The PDK used here is ASAP7 with modified .lib files: the timing, capacitance and power values were changed, while the .lef, .gds and wire RC files are unchanged. All results below are for the modified .lib, and differ from what the original PDK gives.

<file path="config.mk">
export PLATFORM = asap7
export DESIGN_NAME = if_fetch_unit
export DESIGN_NICKNAME = d
export VERILOG_FILES = /design/src/rtl/if_fetch_unit.sv
export SDC_FILE = /design/constraint.sdc
export NUM_CORES = 1
export LEC_CHECK = 0
export BC_NLDM_LIB_FILES = /design/modified/asap7sc7p5t_AO_RVT_FF_nldm_211120.lib /design/modified/asap7sc7p5t_INVBUF_RVT_FF_nldm_220122.lib /design/modified/asap7sc7p5t_OA_RVT_FF_nldm_211120.lib /design/modified/asap7sc7p5t_SIMPLE_RVT_FF_nldm_211120.lib /design/modified/asap7sc7p5t_SEQ_RVT_FF_nldm_220123.lib
export BUFFER_PORTS_ARGS = -buffer_cell BUFx2_ASAP7_75t_R
export CORE_MARGIN = 1.5
export CORE_UTILIZATION = 40
export CORNER = BC
export DETAILED_ROUTE_END_ITERATION = 8
export PLACE_DENSITY_LB_ADDON = 0.3
export REMOVE_ABC_BUFFERS = 1
export SYNTH_ARGS = -nofsm -noshare
export SYNTH_HDL_FRONTEND = slang
export SYNTH_SLANG_ARGS = --single-unit
</file>
<file path="constraint.sdc">
# times in ps, capacitances in fF
create_clock -name clk -period 1056 [get_ports clk]
set_input_delay 158.4 -clock clk [delete_from_list [all_inputs] [get_ports clk]]
set_output_delay 158.4 -clock clk [all_outputs]
set_load 2 [all_outputs]
</file>
<file path="src/rtl/if_fetch_unit.sv">
// Instruction-fetch stage: owns the PC, issues in-order requests to instruction
// memory, and buffers returned words as the producer side of the IF/ID register.
module if_fetch_unit #(
   parameter logic [31:0] RESET_PC = 32'h0000_0000,
   parameter int          DEPTH    = 2,
   parameter logic [31:0] NOP      = 32'h0000_0013
) (
   input  logic        clk,
   input  logic        rst_n,
   input  logic        stall,
   input  logic        redirect,
   input  logic [31:0] redirect_pc,
   output logic        imem_req,
   output logic [31:0] imem_addr,
   input  logic        imem_gnt,
   input  logic        imem_rvalid,
   input  logic [31:0] imem_rdata,
   output logic [31:0] pc_if,
   output logic [31:0] pc_plus_4_if,
   output logic [31:0] instr_if,
   output logic        instr_valid_if
);

   localparam int PW = (DEPTH > 1) ? $clog2(DEPTH) : 1;
   localparam int CW = $clog2(DEPTH + 1);

   // Handshake: a request transfers on a cycle with imem_req && imem_gnt; the
   // memory answers each transferred request with exactly one imem_rvalid pulse, in order.

   logic [31:0]   r_pc;
   logic [CW-1:0] r_count;
   logic [CW-1:0] r_out;
   logic [CW-1:0] r_kill;
   logic [PW-1:0] r_rd;
   logic [PW-1:0] r_wr;
   logic [PW-1:0] r_tag_rd;
   logic [PW-1:0] r_tag_wr;
   logic [31:0]   r_buf_pc  [DEPTH];
   logic [31:0]   r_buf_ins [DEPTH];
   logic [31:0]   r_tag     [DEPTH];

   logic          w_empty;
   logic          w_pop;
   logic [CW:0]   w_occ;
   logic          w_grant;
   logic          w_drop;
   logic          w_accept;
   logic          w_rvalid_live;

   function automatic logic [PW-1:0] f_inc(input logic [PW-1:0] p);
      return (p == PW'(DEPTH - 1)) ? '0 : p + PW'(1);
   endfunction

   assign w_empty       = (r_count == '0);
   assign w_pop         = !stall && !w_empty;
   assign w_occ         = {1'b0, r_count} + {1'b0, r_out} - (CW+1)'(w_pop);
   assign imem_req      = !rst_n && !redirect && (w_occ < (CW+1)'(DEPTH));
   assign imem_addr     = r_pc;
   assign w_grant       = imem_req && imem_gnt;
   assign w_drop        = imem_rvalid && (r_kill != '0);
   assign w_accept      = imem_rvalid && (r_kill == '0) && (r_out != '0);
   // A response with nothing outstanding and nothing to kill must not underflow kill.
   assign w_rvalid_live = imem_rvalid && ((r_kill != '0) || (r_out != '0));

   assign instr_valid_if = !w_empty;
   assign pc_if          = w_empty ? 32'h0 : r_buf_pc[r_rd];
   assign pc_plus_4_if   = w_empty ? 32'h0 : r_buf_pc[r_rd] + 32'd4;
   assign instr_if       = w_empty ? NOP   : r_buf_ins[r_rd];

   always_ff @(posedge clk or posedge rst_n) begin
      if (rst_n) begin
         r_pc     <= RESET_PC;
         r_count  <= '0;
         r_out    <= '0;
         r_kill   <= '0;
         r_rd     <= '0;
         r_wr     <= '0;
         r_tag_rd <= '0;
         r_tag_wr <= '0;
      end else if (redirect) begin
         r_pc     <= {redirect_pc[31:2], 2'b00};
         r_count  <= '0;
         r_out    <= '0;
         r_kill   <= r_kill + r_out - CW'(w_rvalid_live);
         r_rd     <= '0;
         r_wr     <= '0;
         r_tag_rd <= '0;
         r_tag_wr <= '0;
      end else begin
         if (w_grant) begin
            r_pc            <= r_pc + 32'd4;
            r_tag[r_tag_wr] <= r_pc;
            r_tag_wr        <= f_inc(r_tag_wr);
         end
         if (w_drop) begin
            r_kill <= r_kill - CW'(1);
         end
         if (w_accept) begin
            r_buf_pc[r_wr]  <= r_tag[r_tag_rd];
            r_buf_ins[r_wr] <= imem_rdata;
            r_wr            <= f_inc(r_wr);
            r_tag_rd        <= f_inc(r_tag_rd);
         end
         if (w_pop) begin
            r_rd <= f_inc(r_rd);
         end
         r_count <= r_count + CW'(w_accept) - CW'(w_pop);
         r_out   <= r_out + CW'(w_grant) - CW'(w_accept);
      end
   end

   always_ff @(posedge clk) begin
      if (!rst_n) begin
         assert (!(imem_rvalid && (r_out == '0) && (r_kill == '0)));
         assert (({1'b0, r_count} + {1'b0, r_out}) <= (CW+1)'(DEPTH));
         assert (r_kill <= CW'(DEPTH));
      end
   end

endmodule
</file>
<file path="asap7_excerpts/config.mk">
# From asap7/config.mk (excerpt)
# The design's config.mk overrides what is set with ?=.
export DONT_USE_CELLS          = *x1p*_ASAP7* *xp*_ASAP7*
export DONT_USE_CELLS          += SDF* ICG*
export PLACE_DENSITY ?= 0.60
export MIN_ROUTING_LAYER       ?= M2
export MIN_CLK_ROUTING_LAYER   ?= M4
export MAX_ROUTING_LAYER       ?= M7
</file>
<file path="asap7_excerpts/tech.lef">
# From asap7/lef/asap7_tech_1x_201209.lef (excerpt)
LAYER M1
  TYPE ROUTING ;
  DIRECTION VERTICAL ;
  PITCH 0.036 ;
  WIDTH 0.018 ;
END M1
LAYER M2
  TYPE ROUTING ;
  DIRECTION HORIZONTAL ;
  WIDTH 0.018 ;
  PITCH 0.045 0.036 ;
END M2
LAYER M3
  TYPE ROUTING ;
  DIRECTION VERTICAL ;
  PITCH 0.036 ;
  WIDTH 0.018 ;
END M3
LAYER M4
  TYPE ROUTING ;
  DIRECTION HORIZONTAL ;
  PITCH 0.048 ;
  WIDTH 0.024 ;
END M4
LAYER M5
  TYPE ROUTING ;
  DIRECTION VERTICAL ;
  PITCH 0.048 ;
  WIDTH 0.024 ;
END M5
LAYER M6
  TYPE ROUTING ;
  DIRECTION HORIZONTAL ;
  PITCH 0.064 ;
  WIDTH 0.032 ;
END M6
LAYER M7
  TYPE ROUTING ;
  DIRECTION VERTICAL ;
  PITCH 0.064 ;
  WIDTH 0.032 ;
  TYPE ROUTING ;
  DIRECTION VERTICAL ;
END M7
# From asap7/lef/asap7sc7p5t_28_R_1x_220121a.lef (excerpt)
SITE asap7sc7p5t
  CLASS CORE ;
  SIZE 0.054 BY 0.270 ;
END asap7sc7p5t
</file>
<file path="asap7_excerpts/setRC.tcl">
# From asap7/setRC.tcl (excerpt)
# kohm/um and fF/um, for estimates until the routed wires are extracted.
set_layer_rc -layer M2 -resistance 4.62311E-02 -capacitance 1.84542E-01
set_layer_rc -layer M3 -resistance 3.63251E-02 -capacitance 1.53955E-01
set_layer_rc -layer M4 -resistance 2.03083E-02 -capacitance 1.89434E-01
set_layer_rc -layer M5 -resistance 1.93005E-02 -capacitance 1.71593E-01
set_layer_rc -layer M6 -resistance 1.18619E-02 -capacitance 1.76146E-01
set_layer_rc -layer M7 -resistance 1.25311E-02 -capacitance 1.47030E-01
set_wire_rc -signal -resistance 3.23151E-02 -capacitance 1.73323E-01
set_wire_rc -clock -resistance 5.13971E-02 -capacitance 1.44549E-01
</file>
<file path="asap7_excerpts/modified/cells.lib">
/* modified .lib: these are not the original PDK's values */
/* Excerpt of the modified library that the flow read. It holds, for a selection of cell families,
   the type with the most instances after synthesis of run 1. It also covers part of the worst setup
   path after synthesis of run 1. Delay tables are given for some arcs of that path, cut to the rows
   and columns near its slews and loads. Where several tables fit an arc's edges, the slowest sets
   its delay; tables that set no delay on this path are left out. The other tables are samples, cut
   to their first index points. Units and nominal conditions, the same in each file, are given once.
   Everything else is left out. */
/* /design/modified/asap7sc7p5t_AO_RVT_FF_nldm_211120.lib (modified) */
library (asap7sc7p5t_AO_RVT_FF_nldm_211120) {
  delay_model : table_lookup;
  capacitive_load_unit (1,ff);
  leakage_power_unit : "1pW";
  time_unit : "1ps";
  voltage_unit : "1V";
  nom_voltage : 0.77;
  lu_table_template (delay_template_7x7_x1) {
    variable_1 : input_net_transition;
    variable_2 : total_output_net_capacitance;
  }
  power_lut_template (power_template_7x7_x1) {
    variable_1 : input_transition_time;
    variable_2 : total_output_net_capacitance;
  }
  cell (AO21x1_ASAP7_75t_R) {
    area : 0.08748;
    leakage_power () {
      value : 159.929;
    }
    pin (Y) {
      direction : output;
      function : "(A1 * A2) + (B)";
      max_capacitance : 46.08;
      timing () {
        related_pin : "A1";
        timing_sense : positive_unate;
        timing_type : combinational;
        cell_fall (delay_template_7x7_x1) {
          index_1 ("10, 20, 40, 80");
          index_2 ("2.88, 5.76, 11.52");
          values ( \
            "33.4491, 44.1195, 64.7698", \
            "37.9171, 48.5959, 69.2618", \
            "44.642, 55.4927, 76.2294", \
            "54.0586, 65.0878, 85.8339" \
          );
        }
      }
      internal_power () {
        related_pin : "B";
        when : "(!A1 * !A2)";
        rise_power (power_template_7x7_x1) {
          index_1 ("5, 10, 20");
          index_2 ("0.72, 1.44, 2.88");
          values ( \
            "0.161932, 0.16955, 0.176156", \
            "0.154157, 0.160425, 0.167263", \
            "0.149604, 0.155286, 0.162508" \
          );
        }
      }
    }
    pin (A1) {
      direction : input;
      capacitance : 0.620008;
      rise_capacitance : 0.620008;
      fall_capacitance : 0.611597;
    }
    pin (A2) {
      direction : input;
      capacitance : 0.634173;
      rise_capacitance : 0.634173;
      fall_capacitance : 0.634001;
    }
    pin (B) {
      direction : input;
      capacitance : 0.634463;
      rise_capacitance : 0.626818;
      fall_capacitance : 0.634463;
    }
  }
  cell (AO22x1_ASAP7_75t_R) {
    area : 0.13122;
    pin (Y) {
      direction : output;
      function : "(A1 * A2) + (B1 * B2)";
      max_capacitance : 46.08;
      timing () {
        related_pin : "A2";
        timing_sense : positive_unate;
        timing_type : combinational;
        when : "(A1 * !B1 * B2)";
        cell_fall (delay_template_7x7_x1) {
          index_1 ("5, 10, 20");
          index_2 ("1.44, 2.88");
          values ( \
            "30.7968, 36.9334", \
            "32.5325, 38.7162", \
            "35.931, 42.0925" \
          );
        }
      }
    }
    pin (A1) {
      direction : input;
      capacitance : 0.415121;
      rise_capacitance : 0.415121;
      fall_capacitance : 0.414887;
    }
    pin (A2) {
      direction : input;
      capacitance : 0.451093;
      rise_capacitance : 0.445555;
      fall_capacitance : 0.451093;
    }
    pin (B1) {
      direction : input;
      capacitance : 0.439486;
      rise_capacitance : 0.439486;
      fall_capacitance : 0.434294;
    }
    pin (B2) {
      direction : input;
      capacitance : 0.466129;
      rise_capacitance : 0.466129;
      fall_capacitance : 0.465552;
    }
  }
}
/* /design/modified/asap7sc7p5t_INVBUF_RVT_FF_nldm_220122.lib (modified) */
library (asap7sc7p5t_INVBUF_RVT_FF_nldm_211120) {
  lu_table_template (delay_template_7x7_x1) {
    variable_1 : input_net_transition;
    variable_2 : total_output_net_capacitance;
  }
  cell (BUFx2_ASAP7_75t_R) {
    area : 0.0729;
    leakage_power () {
      value : 175.697;
    }
    pin (Y) {
      direction : output;
      function : "A";
      max_capacitance : 92.16;
      timing () {
        related_pin : "A";
        timing_sense : positive_unate;
        timing_type : combinational;
        cell_fall (delay_template_7x7_x1) {
          index_1 ("20, 40");
          index_2 ("2.88, 5.76, 11.52");
          values ( \
            "24.4553, 29.002, 37.2792", \
            "30.316, 35.0177, 43.4036" \
          );
        }
      }
    }
    pin (A) {
      direction : input;
      capacitance : 0.530879;
      rise_capacitance : 0.530879;
      fall_capacitance : 0.53057;
    }
  }
  cell (INVx1_ASAP7_75t_R) {
    area : 0.04374;
    leakage_power () {
      value : 49.9028;
    }
    pin (Y) {
      direction : output;
      function : "!A";
      max_capacitance : 46.08;
      timing () {
        related_pin : "A";
        timing_sense : negative_unate;
        timing_type : combinational;
        cell_fall (delay_template_7x7_x1) {
          index_1 ("40, 80");
          index_2 ("1.44, 2.88, 5.76, 11.52");
          values ( \
            "13.6675, 19.629, 28.6124, 42.9522", \
            "17.3513, 25.2221, 37.4082, 55.6867" \
          );
        }
      }
    }
    pin (A) {
      direction : input;
      capacitance : 0.656367;
      rise_capacitance : 0.656331;
      fall_capacitance : 0.656367;
    }
  }
}
/* /design/modified/asap7sc7p5t_OA_RVT_FF_nldm_211120.lib (modified) */
library (asap7sc7p5t_OA_RVT_FF_nldm_211120) {
  lu_table_template (delay_template_7x7_x1) {
    variable_1 : input_net_transition;
    variable_2 : total_output_net_capacitance;
  }
  cell (OA21x2_ASAP7_75t_R) {
    area : 0.10206;
    leakage_power () {
      value : 155.095;
    }
    pin (Y) {
      direction : output;
      function : "(A1 * B) + (A2 * B)";
      max_capacitance : 92.16;
      timing () {
        related_pin : "A1";
        timing_sense : positive_unate;
        timing_type : combinational;
        cell_rise (delay_template_7x7_x1) {
          index_1 ("5, 10");
          index_2 ("1.44, 2.88");
          values ( \
            "17.2003, 19.9833", \
            "18.8075, 21.5912" \
          );
        }
      }
    }
    pin (A1) {
      direction : input;
      capacitance : 0.525603;
      rise_capacitance : 0.518602;
      fall_capacitance : 0.525603;
    }
    pin (A2) {
      direction : input;
      capacitance : 0.551216;
      rise_capacitance : 0.551216;
      fall_capacitance : 0.551158;
    }
    pin (B) {
      direction : input;
      capacitance : 0.540873;
      rise_capacitance : 0.540873;
      fall_capacitance : 0.534864;
    }
  }
}
/* /design/modified/asap7sc7p5t_SIMPLE_RVT_FF_nldm_211120.lib (modified) */
library (asap7sc7p5t_SIMPLE_RVT_FF_nldm_250407) {
  lu_table_template (delay_template_7x7) {
    variable_1 : input_net_transition;
    variable_2 : total_output_net_capacitance;
  }
  power_lut_template (power_template_7x7) {
    variable_1 : input_transition_time;
    variable_2 : total_output_net_capacitance;
  }
  cell (AND2x2_ASAP7_75t_R) {
    area : 0.08748;
    cell_leakage_power : 139.826;
    leakage_power () {
      value : 139.826;
    }
    pin (Y) {
      direction : output;
      function : "(A * B)";
      max_capacitance : 92.16;
      timing () {
        related_pin : "A";
        timing_sense : positive_unate;
        timing_type : combinational;
        cell_rise (delay_template_7x7) {
          index_1 ("5, 10");
          index_2 ("1.44, 2.88");
          values ( \
            "18.9111, 22.1493", \
            "20.1734, 23.4085" \
          );
        }
      }
    }
    pin (A) {
      direction : input;
      capacitance : 0.441111;
      rise_capacitance : 0.441111;
      fall_capacitance : 0.432304;
    }
    pin (B) {
      direction : input;
      capacitance : 0.450069;
      rise_capacitance : 0.449388;
      fall_capacitance : 0.450069;
    }
  }
  cell (NAND2x1_ASAP7_75t_R) {
    area : 0.08748;
    cell_leakage_power : 110.264;
    leakage_power () {
      value : 110.264;
    }
    pin (Y) {
      direction : output;
      function : "(!A) + (!B)";
      max_capacitance : 46.08;
      timing () {
        related_pin : "A";
        timing_sense : negative_unate;
        timing_type : combinational;
        cell_rise (delay_template_7x7) {
          index_1 ("5, 10, 20");
          index_2 ("0.72, 1.44");
          values ( \
            "12.2528, 15.4164", \
            "14.8425, 18.025", \
            "19.425, 23.2116" \
          );
        }
      }
    }
    pin (A) {
      direction : input;
      capacitance : 0.841604;
      rise_capacitance : 0.841604;
      fall_capacitance : 0.815342;
    }
    pin (B) {
      direction : input;
      capacitance : 0.842829;
      rise_capacitance : 0.841573;
      fall_capacitance : 0.842829;
    }
  }
  cell (NOR2x1_ASAP7_75t_R) {
    area : 0.08748;
    cell_leakage_power : 92.2045;
    leakage_power () {
      value : 92.2045;
    }
    pin (Y) {
      direction : output;
      function : "(!A * !B)";
      max_capacitance : 46.08;
      timing () {
        related_pin : "A";
        timing_sense : negative_unate;
        timing_type : combinational;
        cell_rise (delay_template_7x7) {
          index_1 ("5, 10");
          index_2 ("0.72, 1.44, 2.88");
          values ( \
            "11.6695, 14.9185, 21.2731", \
            "13.7656, 17.1183, 23.5047" \
          );
        }
      }
      internal_power () {
        related_pin : "B";
        rise_power (power_template_7x7) {
          index_1 ("5, 10");
          index_2 ("0.72, 1.44, 2.88");
          values ( \
            "0.839199, 0.858593, 0.874191", \
            "0.817636, 0.83372, 0.854915" \
          );
        }
      }
    }
    pin (A) {
      direction : input;
      capacitance : 0.91513;
      rise_capacitance : 0.88431;
      fall_capacitance : 0.91513;
    }
    pin (B) {
      direction : input;
      capacitance : 0.92752;
      rise_capacitance : 0.92752;
      fall_capacitance : 0.925873;
    }
  }
  cell (OR3x1_ASAP7_75t_R) {
    area : 0.08748;
    cell_leakage_power : 181.289;
    leakage_power () {
      value : 181.289;
    }
    pin (Y) {
      direction : output;
      function : "(A) + (B) + (C)";
      max_capacitance : 46.08;
      timing () {
        related_pin : "C";
        timing_sense : positive_unate;
        timing_type : combinational;
        cell_fall (delay_template_7x7) {
          index_1 ("20, 40");
          index_2 ("0.72, 1.44, 2.88");
          values ( \
            "40.8734, 45.5478, 53.344", \
            "45.5419, 50.3706, 58.3918" \
          );
        }
      }
    }
    pin (A) {
      direction : input;
      capacitance : 0.522956;
      rise_capacitance : 0.522956;
      fall_capacitance : 0.521974;
    }
    pin (B) {
      direction : input;
      capacitance : 0.49055;
      rise_capacitance : 0.481168;
      fall_capacitance : 0.49055;
    }
    pin (C) {
      direction : input;
      capacitance : 0.517014;
      rise_capacitance : 0.50653;
      fall_capacitance : 0.517014;
    }
  }
  cell (OR4x1_ASAP7_75t_R) {
    area : 0.10206;
    pin (Y) {
      direction : output;
      function : "(A) + (B) + (C) + (D)";
      max_capacitance : 46.08;
      timing () {
        related_pin : "A";
        timing_sense : positive_unate;
        timing_type : combinational;
        cell_fall (delay_template_7x7) {
          index_1 ("10, 20, 40");
          index_2 ("0.72, 1.44");
          values ( \
            "41.6309, 46.8991", \
            "46.5805, 51.823", \
            "55.5061, 60.9335" \
          );
        }
      }
    }
    pin (A) {
      direction : input;
      capacitance : 0.525544;
      rise_capacitance : 0.525544;
      fall_capacitance : 0.524304;
    }
    pin (B) {
      direction : input;
      capacitance : 0.490916;
      rise_capacitance : 0.481715;
      fall_capacitance : 0.490916;
    }
    pin (C) {
      direction : input;
      capacitance : 0.489867;
      rise_capacitance : 0.479733;
      fall_capacitance : 0.489867;
    }
    pin (D) {
      direction : input;
      capacitance : 0.504354;
      rise_capacitance : 0.493336;
      fall_capacitance : 0.504354;
    }
  }
  cell (TIEHIx1_ASAP7_75t_R) {
    area : 0.04374;
    cell_leakage_power : 2.00644;
    leakage_power () {
      value : 2.00644;
    }
    pin (H) {
      direction : output;
      function : "1";
    }
  }
  cell (XNOR2x2_ASAP7_75t_R) {
    area : 0.16038;
    cell_leakage_power : 262.421;
    leakage_power () {
      value : 262.421;
    }
    pin (Y) {
      direction : output;
      function : "(A * B) + (!A * !B)";
      max_capacitance : 92.16;
      timing () {
        related_pin : "A";
        timing_sense : non_unate;
        timing_type : combinational;
        cell_rise (delay_template_7x7) {
          index_1 ("5, 10, 20");
          index_2 ("1.44, 2.88, 5.76");
          values ( \
            "32.5544, 36.1142, 42.5054", \
            "34.3684, 37.9367, 44.3214", \
            "37.5433, 41.107, 47.5082" \
          );
        }
      }
    }
    pin (A) {
      direction : input;
      capacitance : 0.703456;
      rise_capacitance : 0.69929;
      fall_capacitance : 0.703456;
    }
    pin (B) {
      direction : input;
      capacitance : 0.659321;
      rise_capacitance : 0.659321;
      fall_capacitance : 0.596841;
    }
  }
}
/* /design/modified/asap7sc7p5t_SEQ_RVT_FF_nldm_220123.lib (modified) */
library (asap7sc7p5t_SEQ_RVT_FF_nldm_220123) {
  lu_table_template (delay_template_7x7) {
    variable_1 : input_net_transition;
    variable_2 : total_output_net_capacitance;
  }
  power_lut_template (passive_power_template_7x1) {
    variable_1 : input_transition_time;
  }
  cell (DFFASRHQNx1_ASAP7_75t_R) {
    area : 0.37908;
    pin (QN) {
      direction : output;
      function : "IQN";
      max_capacitance : 46.08;
      timing () {
        related_pin : "CLK";
        timing_sense : non_unate;
        timing_type : rising_edge;
        cell_rise (delay_template_7x7) {
          index_1 ("5, 10");
          index_2 ("2.88, 5.76");
          values ( \
            "56.9556, 68.8596", \
            "58.8351, 70.7366" \
          );
        }
      }
    }
    pin (CLK) {
      direction : input;
      capacitance : 0.367301;
      rise_capacitance : 0.367301;
      fall_capacitance : 0.367159;
    }
    pin (D) {
      direction : input;
      capacitance : 0.455103;
      rise_capacitance : 0.455103;
      fall_capacitance : 0.452973;
    }
    pin (RESETN) {
      direction : input;
      capacitance : 0.586124;
      rise_capacitance : 0.586124;
      fall_capacitance : 0.584221;
    }
    pin (SETN) {
      direction : input;
      capacitance : 0.850056;
      rise_capacitance : 0.84834;
      fall_capacitance : 0.850056;
    }
    ff (IQN,IQNN) {
      clear : "!SETN";
      clocked_on : "CLK";
      next_state : "!D";
      preset : "!RESETN";
    }
  }
  cell (DFFHQNx1_ASAP7_75t_R) {
    area : 0.2916;
    leakage_power () {
      value : 394.829;
    }
    pin (QN) {
      direction : output;
      function : "IQN";
      max_capacitance : 46.08;
    }
    pin (CLK) {
      direction : input;
      capacitance : 0.381067;
      rise_capacitance : 0.377738;
      fall_capacitance : 0.381067;
      internal_power () {
        when : "(!D * !QN)";
        fall_power (passive_power_template_7x1) {
          index_1 ("5, 10");
          values ( \
            "0.970818, 0.962981" \
          );
        }
      }
    }
    pin (D) {
      direction : input;
      capacitance : 0.453585;
      rise_capacitance : 0.453585;
      fall_capacitance : 0.452057;
    }
    ff (IQN,IQNN) {
      clocked_on : "CLK";
      next_state : "!D";
    }
  }
}
</file>
The following results are with the modified .lib, not the original.
==> The excerpt's cells in the synthesized netlist of run 1 <==
{ "synth_cell_usage": {"columns": ["cell_type", "n", "total_area_um2"], "rows": [
  ["AO21x1", 209, 18.283],
  ["DFFHQNx1", 184, 53.654],
  ["NOR2x1", 139, 12.160],
  ["BUFx2", 133, 9.696],
  ["INVx1", 118, 5.161],
  ["OA21x2", 115, 11.737],
  ["NAND2x1", 101, 8.835],
  ["AND2x2", 95, 8.311],
  ["OR3x1", 62, 5.424],
  ["DFFASRHQNx1", 40, 15.163],
  ["OR4x1", 19, 1.939],
  ["XNOR2x2", 14, 2.245],
  ["AO22x1", 4, 0.525],
  ["TIEHIx1", 1, 0.044],
  ["types not in the excerpt (20)", 148, 17.758],
  ["total", 1382, 170.936]
]} }

==> Slew, load and delay along the worst setup path after synthesis of run 1 <==
Ideal clock, no wire load.
{ "synth_path_start": {"path_type": "flip-flop to output port", "launch_clk_at_ps": 0.0} }
{ "synth_arcs": {"columns": ["cell_type", "arc", "edges", "in_slew_ps", "load_fF", "cell_delay_ps", "out_arrival_ps"], "rows": [
  ["DFFASRHQNx1", "CLK->QN", "rise->rise", 0.0, 4.53, 61.9, 61.9],
  ["INVx1", "A->Y", "rise->fall", 45.3, 3.51, 22.4, 84.3],
  ["BUFx2", "A->Y", "fall->fall", 28.2, 5.94, 31.7, 116.0],
  ["AO21x1", "A1->Y", "fall->fall", 21.8, 3.04, 39.1, 155.1],
  ["OR3x1", "A->Y", "fall->fall", 28.0, 2.64, 55.0, 210.1],
  ["OR3x1", "C->Y", "fall->fall", 33.2, 2.10, 52.4, 262.5],
  ["OR4x1", "A->Y", "fall->fall", 28.6, 0.45, 48.4, 310.9],
  ["AO22x1", "A2->Y", "fall->fall", 16.4, 2.00, 37.1, 348.0]
]} }
{ "synth_path_end": {"t_arrival_ps": 348.0, "t_required_ps": 897.6, "slack_ps": 549.6} }

The following results are with the modified .lib, not the original.
==> results.cfg, run 1 <==
[clock_network]
cts_setup_buffers = 0
path_clk_slew_ps = 14
cts_tree = done
cts-buffers-inserted = 26
cts_hold_buf = 0
cts_max_level = 1
ctsRootBufferMaster = BUFx4
cts.path.max_buffers = 3
clk_latency_ps = 89
clock-sinks = 224
cts-resized-gates = 0

[sta]
finalSetupViolCount = 0
setup_tns_ps = 0
period_needed_ps = 829
slew-limit-headroom_pct = 29.4
rsz0062_at_grt = false
worstMarginPinSlew_ps = 226
max_clock_freq_ghz = 1.21
setup_slack_ps = 227
period_share_pct = 78.5
skew_ps = 6.42
finalMaxSlewViolations = 0
hold_viol = 0

[place]
gp_congestion = 0.537
dpl_worst_slack_ps = 316
hpwl_um = 2650
dp.cells = 1647
io_buffers = 191

[finish]
final_util_pct = 44.7
num-fill-cells = 2228
layout_common_cells = AO21x1, BUFx2, DFFHQNx1
antennaDiodeCount = 0
layout_commonest_cell = AO21x1
stdcell_count = 1693
area_growth_pct = 10.7
drive_above_1_share_pct = 35.8
fin_nets = 1593

[routing]
drcViolationCount = 0
drt_pass1_iterations = 3
vias = 12300
drt_iter0_markers = 229
wl_per_cell_um = 2.29
drt-total-wl_um = 3880
via_per_inst = 7.27
antenna_left = 0

[synthesis]
syn_inst = 1382
syn_area_um2 = 171
avgSynthCellArea_um2 = 0.124
synth_seq_cells = 224
seq_area_frac_synth_pct = 40.3
synth_cell_types = 34
yosysWarnings = 1

[floorplan]
die_area_um2 = 560
initial_core_util_pct = 40.4
fp.coreArea_um2 = 423
rows = 76
die_height_um = 23.7
die-width_um = 23.7
io_pins = 200

[critical_path]
startpoint_type = register
worstSetupPathType = register to output port
startpoint = r_rd
rr_startpoint = r_kill[0]
reg2reg_depth = 6
r2r-end = r_buf_ins[0][27]
worstPathArrival_ps = 670
crit_end = pc_plus_4_if[25]
crit_path_end_kind = output port
path_max_fanout = 38
required_ps = 898
r2r_slack_ps = 573

[grt]
grt_usage_pct = 8.11
grt_max_degree = 72
grt_pass1_vias = 11100
grt_overflow = 0
grt_pass1_wl_um = 5960

[min_path]
min_path_type = register to register

[power]
peakVddDrop_uv = 2110
powerDensity_mw_per_mm2 = 7770
p_leak_nw = 234
total_power_mw = 1.47

[run]
drv_cap = 0

[run_status]
status = finished, final reports clean
kinds of logic (layout without fill, tap and decap cells):
logic type / Yosys count / in the layout / synth area share (%)
AOI/OAI and AO/OA: 399 / 399 / 23.4
xor gates and xnor gates: 26 / 26 / 2.45
buffers and inverters: 252 / 367 / 8.74
DFF: 224 / 224 / 40.3
other: 2 / 46 / 0.0512
and+or+nand+nor: 479 / 479 / 25.1
stage by stage:
stage / area (µm²) / hold WS, ps
3_3_place_gp: 183 / 52.5
4_1_cts: 189 / 53.3
3_5_place_dp: 183 / 52.4
5_1_grt: 189 / 54.4
6_report: 189 / 53.2
2_1_floorplan: 163 / 51.6
power by group:
| group | leakage, nW | internal, mW | switching, mW |
|---|---|---|---|
| Sequential | 82.8 | 0.614 | 0.0565 |
| Combinational | 141 | 0.321 | 0.170 |
| Clock | 10.5 | 0.213 | 0.0957 |
registers in the layout (all words and copies together) (netlist names):
name	flops
r_buf_ins	64
r_buf_pc	60
r_tag	60
imem_addr	30
r_count	2
r_kill	2
r_out	2
r_rd	1
r_tag_rd	1
r_tag_wr	1
r_wr	1
worst max-delay path, stage by stage, from the launching register on:
cell,delay (ps)
DFFASRHQNx1,95
INVx1,30
BUFx3,44
OR4x1,86
AO211x2,52
OR3x1,104
OR4x1,79
AO22x1,32
BUFx2,21
worst min path at each step:
stage,startpoint,to,slack (ps),cells after the start
6_report,r_tag[1][6],r_tag[1][6],53,2
5_1_grt,r_tag[1][30],r_tag[1][30],54,2
4_1_cts,r_tag[1][18],r_tag[1][18],53,2
3_5_place_dp,r_tag[1][18],r_tag[1][18],52,2
3_3_place_gp,r_tag[1][2],r_tag[1][2],53,2
2_1_floorplan,r_tag[1][10],r_tag[1][10],52,2
metal layers:
metal  routed length [µm]  global-route usage, %
M6                      0                      0
M2                   1660                   19.8
M5                    121                   1.66
M4                    370                   2.47
M7                      0                      0
M3                   1730                   15.7
cells in the mapped netlist:
master / number / share of area [%]
AO21x1: 209 / 11
DFFHQNx1: 184 / 31
NOR2x1: 139 / 7.1
BUFx2: 133 / 5.7
INVx1: 118 / 3.0
OA21x2: 115 / 6.9
NAND2x1: 101 / 5.2
AND2x2: 95 / 4.9
OR3x1: 62 / 3.2
DFFASRHQNx1: 40 / 8.9
OA211x2: 33 / 2.3
OR2x2: 22 / 1.1
OR4x1: 19 / 1.1
AO32x1: 17 / 1.2
AND3x1: 14 / 0.72
XNOR2x2: 14 / 1.3
AND4x1: 12 / 0.72
XOR2x2: 11 / 1.0
OA31x2: 8 / 1.0
OR5x1: 6 / 0.41
AND5x1: 5 / 0.34
AOI21x1: 5 / 0.34
AO22x1: 4 / 0.31
AO221x1: 3 / 0.26
NOR3x1: 3 / 0.28
OAI21x1: 2 / 0.14
AO211x2: 1 / 0.14
AOI211x1: 1 / 0.10
BUFx3: 1 / 0.051
NAND3x1: 1 / 0.094
OA22x2: 1 / 0.085
TIEHIx1: 1 / 0.026
TIELOx1: 1 / 0.026
XNOR2x1: 1 / 0.10
final cells by class:
cell class	count	area [µm²]	share of cell area, %
multi-input combinational	904	87.6	46.3
sequential	224	68.8	36.4
timing repair buffer	203	15.0	7.91
clock buffer	43	6.20	3.27
inverter	118	5.16	2.73
tap	152	4.43	2.34
tie	46	2.01	1.06
clock inverter	3	0.131	0.0693
No activity file was read; power rests on OpenSTA's default activity.
==> run 2, diff against run 1 <==
==> constraint.sdc (replaced) <==
# times in ps, capacitances in fF
create_clock -name clk -period 800 [get_ports clk]
set_input_delay 120 -clock clk [delete_from_list [all_inputs] [get_ports clk]]
set_output_delay 120 -clock clk [all_outputs]
set_load 2 [all_outputs]
The following results are with the modified .lib, not the original.
==> run 2 against run 1 <==
  * The run now ends with max-slew violations unresolved
  * Cell area rose by 0.16%
  * Register-to-register slack got worse by 220 ps
  * Wire length is 0.88% lower
  * Critical path depth stayed put
  * Utilization grew 0.072 points
  * Clock power rose by 37%
  * Sequential share of layout area shrank 0.059 points
  * Hold slack worse by 3.4 ps
  * Cell count unchanged
  * Sequential cell count unchanged
  * Die area did not move
  * Global-route usage fell by 0.12 points
  * Critical endpoint unchanged
==> results.cfg, run 2 (synthesis results as in run 1) <==
[sta]
period_share_pct = 91.6
setup_tns_ps = 0
worstMarginPinSlew_ps = 323
hold_viol = 0
skew_ps = 6.71
max_clock_freq_ghz = 1.37
period_needed_ps = 732
rsz0062_at_grt = false
slew-limit-headroom_pct = -0.856
finalMaxSlewViolations = 13
finalSetupViolCount = 0

[critical_path]
r2r_slack_ps = 350
startpoint_type = register
required_ps = 680
cp_slowest_cell = OR3x1
worstPathArrival_ps = 612
cpPeakStageDelay_ps = 109
critPathMostFrequentCell = OR4x1
path_max_fanout = 98
crit_path_end_kind = output port
path_cells = BUFx6f, AND2x2, AO21x1, OR4x1, OR3x1, OR4x1, AO22x1, BUFx2
worstSetupPathType = register to output port

[grt]
grt_max_degree = 99
grt_pass1_wl_um = 5840
grt_pass1_vias = 10800
grt_usage_pct = 7.99
grt_overflow = 0

[routing]
drcViolationCount = 0
antenna_left = 0
drt_iter0_markers = 188
drt-total-wl_um = 3840
vias = 12100
wl_per_cell_um = 2.27
via_per_inst = 7.15
drt_pass1_iterations = 4

[clock_network]
cts-resized-gates = 0
cts_tree = done
clk_latency_ps = 89
cts_hold_buf = 0
cts_max_level = 1
clock-sinks = 224
path_clk_slew_ps = 14
cts_setup_buffers = 0
cts.path.max_buffers = 3
ctsRootBufferMaster = BUFx4
cts-buffers-inserted = 26

[floorplan]
initial_core_util_pct = 40.4
die_height_um = 23.7
die-width_um = 23.7
rows = 76
io_pins = 200
die_area_um2 = 560
fp.coreArea_um2 = 423

[run]
drv_cap = 0

[power]
powerDensity_mw_per_mm2 = 10300
p_leak_nw = 235
peakVddDrop_uv = 3710

[finish]
area_growth_pct = 10.9
top_register = r_buf_ins
stdcell_count = 1693
antennaDiodeCount = 0
fin_nets = 1591
multi_input_area_um2 = 87.6
num-fill-cells = 2222
drive_above_1_share_pct = 35.6
largest_reg_flops = 64
design_area_um2 = 190
layout_common_cells = AO21x1, BUFx2, DFFHQNx1
reg_top3 = r_buf_ins: 64 flops, r_buf_pc: 60 flops, r_tag: 60 flops
layout_commonest_cell = AO21x1
seqCellArea_um2 = 68.8

[min_path]
min_path_type = primary input to register

[run_status]
violations = max-slew violations
status = complete, but fails checks

[place]
dpl-instance-area_um2 = 183
io_buffers = 191
hpwl_um = 2620
dp.cells = 1645
gp_congestion = 0.548
-- run 2: final timing paths --
kind	startpoint	to	cells after the start
max	r_rd	pc_plus_4_if[25]	8
min	imem_rdata[26]	r_buf_ins[1][26]	2
max reg2reg	r_kill[0]	r_buf_ins[0][29]	6
min reg2reg	r_tag[1][12]	r_tag[1][12]	2
max in group asynchronous	rst_n	imem_addr[15]	2
min in group asynchronous	rst_n	imem_addr[2]	2
-- run 2: power breakdown --
part / switching (mW) / total [mW] / internal (mW) / leakage [nW]
clock: 0.130 / 0.423 / 0.293 / 11.1
sequential: 0.0735 / 0.884 / 0.810 / 82.8
combinational: 0.225 / 0.650 / 0.425 / 141
total: 0.429 / 1.96 / 1.53 / 235
-- run 2: through the flow --
stage,hold WS [ps],util (%),setup WS [ps],total power [mW]
after floorplan,51.6,-,-105,1.48
after detailed placement,52.5,43.2,146,1.55
final,49.9,44.8,67.6,1.96
after global placement,52.5,43.2,151,1.55
after CTS,43.1,44.8,55.5,1.97
after global routing,41.0,44.8,32.4,2.01
-- run 2: area by class of cell --
cell class	instances	area share, %
clock buffer	40	3.31
clock inverter	8	0.215
inverter	118	2.72
multi-input combinational	904	46.2
sequential	224	36.3
tap	152	2.34
tie	46	1.06
timing repair buffer	201	7.87
-- run 2: metal layers --
layer / wire length, µm / global-route usage (%) / vias to the layer above
M1: - / - / 4802
M4: 329 / 2.08 / 122
M3: 1750 / 15.4 / 620
M5: 124 / 1.79 / 2
M7: 0 / 0 / -
M2: 1640 / 19.7 / 6552
M6: 0 / 0 / 0
-- run 2: worst max-delay path: cells and delay by family (launching register included) --
family | cells | cell delay, ps
flip-flops | 1 | 56
buffers and inverters | 2 | 57
AO/OA/AOI/OAI | 2 | 72
AND/OR/NAND/NOR | 4 | 322
==> run 3, diff against run 2 <==
==> constraint.sdc (replaced) <==
# times in ps, capacitances in fF
create_clock -name clk -period 710 [get_ports clk]
set_input_delay 106.5 -clock clk [delete_from_list [all_inputs] [get_ports clk]]
set_output_delay 106.5 -clock clk [all_outputs]
set_load 2 [all_outputs]
The following results are with the modified .lib, not the original.
==> run 3 against run 2 <==
  * The flow now finishes without violations
  * Sequential cell count unchanged
  * Wire length is 0.99% higher
  * Clock-buffer cell count up 2
  * First-iteration DRC count grew 44%
==> results.cfg, run 3 (synthesis results as in run 1) <==
[power]
powerDensity_mw_per_mm2 = 11700
p_int_mw = 1.75
comb_power_share_pct = 33.2
p_leak_nw = 238
p_sw_mw = 0.483
seqPwrFrac_pct = 44.6
peakVddDrop_uv = 3450
switching_share_pct = 21.6
p_clk_share_pct = 22.2

[finish]
top_register = r_buf_ins
antennaDiodeCount = 0
num-fill-cells = 2281
multi_input_area_um2 = 87.6
reg_top3 = r_buf_ins: 64 flops, r_buf_pc: 60 flops, r_tag: 60 flops
area_growth_pct = 11.5
seqCellArea_um2 = 68.8
drive_above_1_share_pct = 36.4
layout_commonest_cell = AO21x1
fin_nets = 1598
largest_reg_flops = 64
layout_common_cells = AO21x1, BUFx2, DFFHQNx1
stdcell_count = 1698

[clock_network]
cts_tree = done
path_clk_slew_ps = 14
cts_hold_buf = 0
cts.path.max_buffers = 3
cts-buffers-inserted = 25
ctsRootBufferMaster = BUFx4
cts_max_level = 1
clock-sinks = 224
clk_latency_ps = 88

[sta]
finalSetupViolCount = 0
period_share_pct = 95.4
skew_ps = 7.11
slew-limit-headroom_pct = 18.5
fin_hold_ws_ps = 36.0
max_clock_freq_ghz = 1.48
rsz0062_at_grt = false
worstMarginPinSlew_ps = 261
finalMaxSlewViolations = 0
period_needed_ps = 677
hold_viol = 0

[critical_path]
reg2reg_depth = 6
path_max_fanout = 98
rr_startpoint = imem_addr[2]
worstSetupPathType = register to output port
crit_end = pc_plus_4_if[25]
r2r-end = imem_addr[31]
r2r_slack_ps = 259
crit_path_end_kind = output port
startpoint_type = register
startpoint = r_rd
worstPathArrival_ps = 571
required_ps = 604

[routing]
via_per_inst = 7.11
drcViolationCount = 0
m2_length_um = 1640
wl_m4_um = 358
drt_iter0_markers = 270
vias = 12100
wl_m3_um = 1770
drt_pass1_iterations = 4
antenna_left = 0
wl_per_cell_um = 2.29
drt-total-wl_um = 3880

[floorplan]
rows = 76
die_height_um = 23.7
die-width_um = 23.7
initial_core_util_pct = 40.4
fp.coreArea_um2 = 423
io_pins = 200
die_area_um2 = 560

[run_status]
status = finished, final reports clean

[grt]
grt_pass1_vias = 10900
grt_max_degree = 99
grt_usage_pct = 8.06
grt_overflow = 0
grt_pass1_wl_um = 5910

[place]
dp.cells = 1648
hpwl_um = 2670
io_buffers = 191
gp_congestion = 0.530

[min_path]
min_delay_path_depth = 2
min_path_type = primary input to register

[run]
drv_cap = 0
## run 3: cell type report
cell class	instances	share of cell area [%]
clock inverter	3	0.0918
multi-input combinational	904	46.0
timing repair buffer	209	8.19
tap	152	2.33
inverter	118	2.72
sequential	224	36.1
clock buffer	42	3.53
tie	46	1.06
## run 3: timing repair
action	CTS	global route
setup buffers	1	4
pin swaps	1	1
endpoints found under the setup margin	3	2
gates resized for setup	2	1
## run 3: critical path: stages (launching register included)
cell         delay [ps]
DFFASRHQNx1          60
BUFx6f               38
AND2x2               47
AO21x1               42
OR4x2                82
OR3x2                73
OR4x1                59
AO22x1               32
BUFx2                21
## run 3: routing by layer
metal	up-vias	track usage [%]	share of wire, %
M2	6551	19.3	42
M6	0	0	0
M3	583	15.8	46
M1	4813	-	-
M4	132	2.61	9.2
M5	0	1.59	2.9
M7	-	0	0
## run 3: how the worst min path moves through the flow
stage                         from          endpoint  slack [ps]
floorplan             r_tag[1][10]      r_tag[1][10]          52
global placement      r_tag[1][10]      r_tag[1][10]          53
detailed placement    r_tag[1][31]      r_tag[1][31]          52
CTS                 imem_rdata[26]  r_buf_ins[1][26]          30
global route        imem_rdata[26]  r_buf_ins[1][26]          27
finish              imem_rdata[26]  r_buf_ins[1][26]          36
## run 3: power by group through the flow
stage                     Sequential (mW)  Clock, mW  Combinational (mW)
after CTS                           0.997      0.504               0.735
after detailed placement             1.02          0               0.732
after global routing                 1.00      0.521               0.777
final                               0.996      0.497               0.741
after global placement               1.02          0               0.727
after floorplan                      1.01          0               0.653
## run 3: through the flow
step           total power, mW  area (µm²)  setup WS (ps)  util [%]  TNS (ps)
6_report                  2.23         191           32.8      45.0         0
5_1_grt                   2.30         191          0.673      45.0         0
3_3_place_gp              1.74         183           61.6      43.3         0
3_5_place_dp              1.75         183           53.2      43.3         0
4_1_cts                   2.24         190           13.7      44.9         0
2_1_floorplan             1.67         163           -182         -     -2831
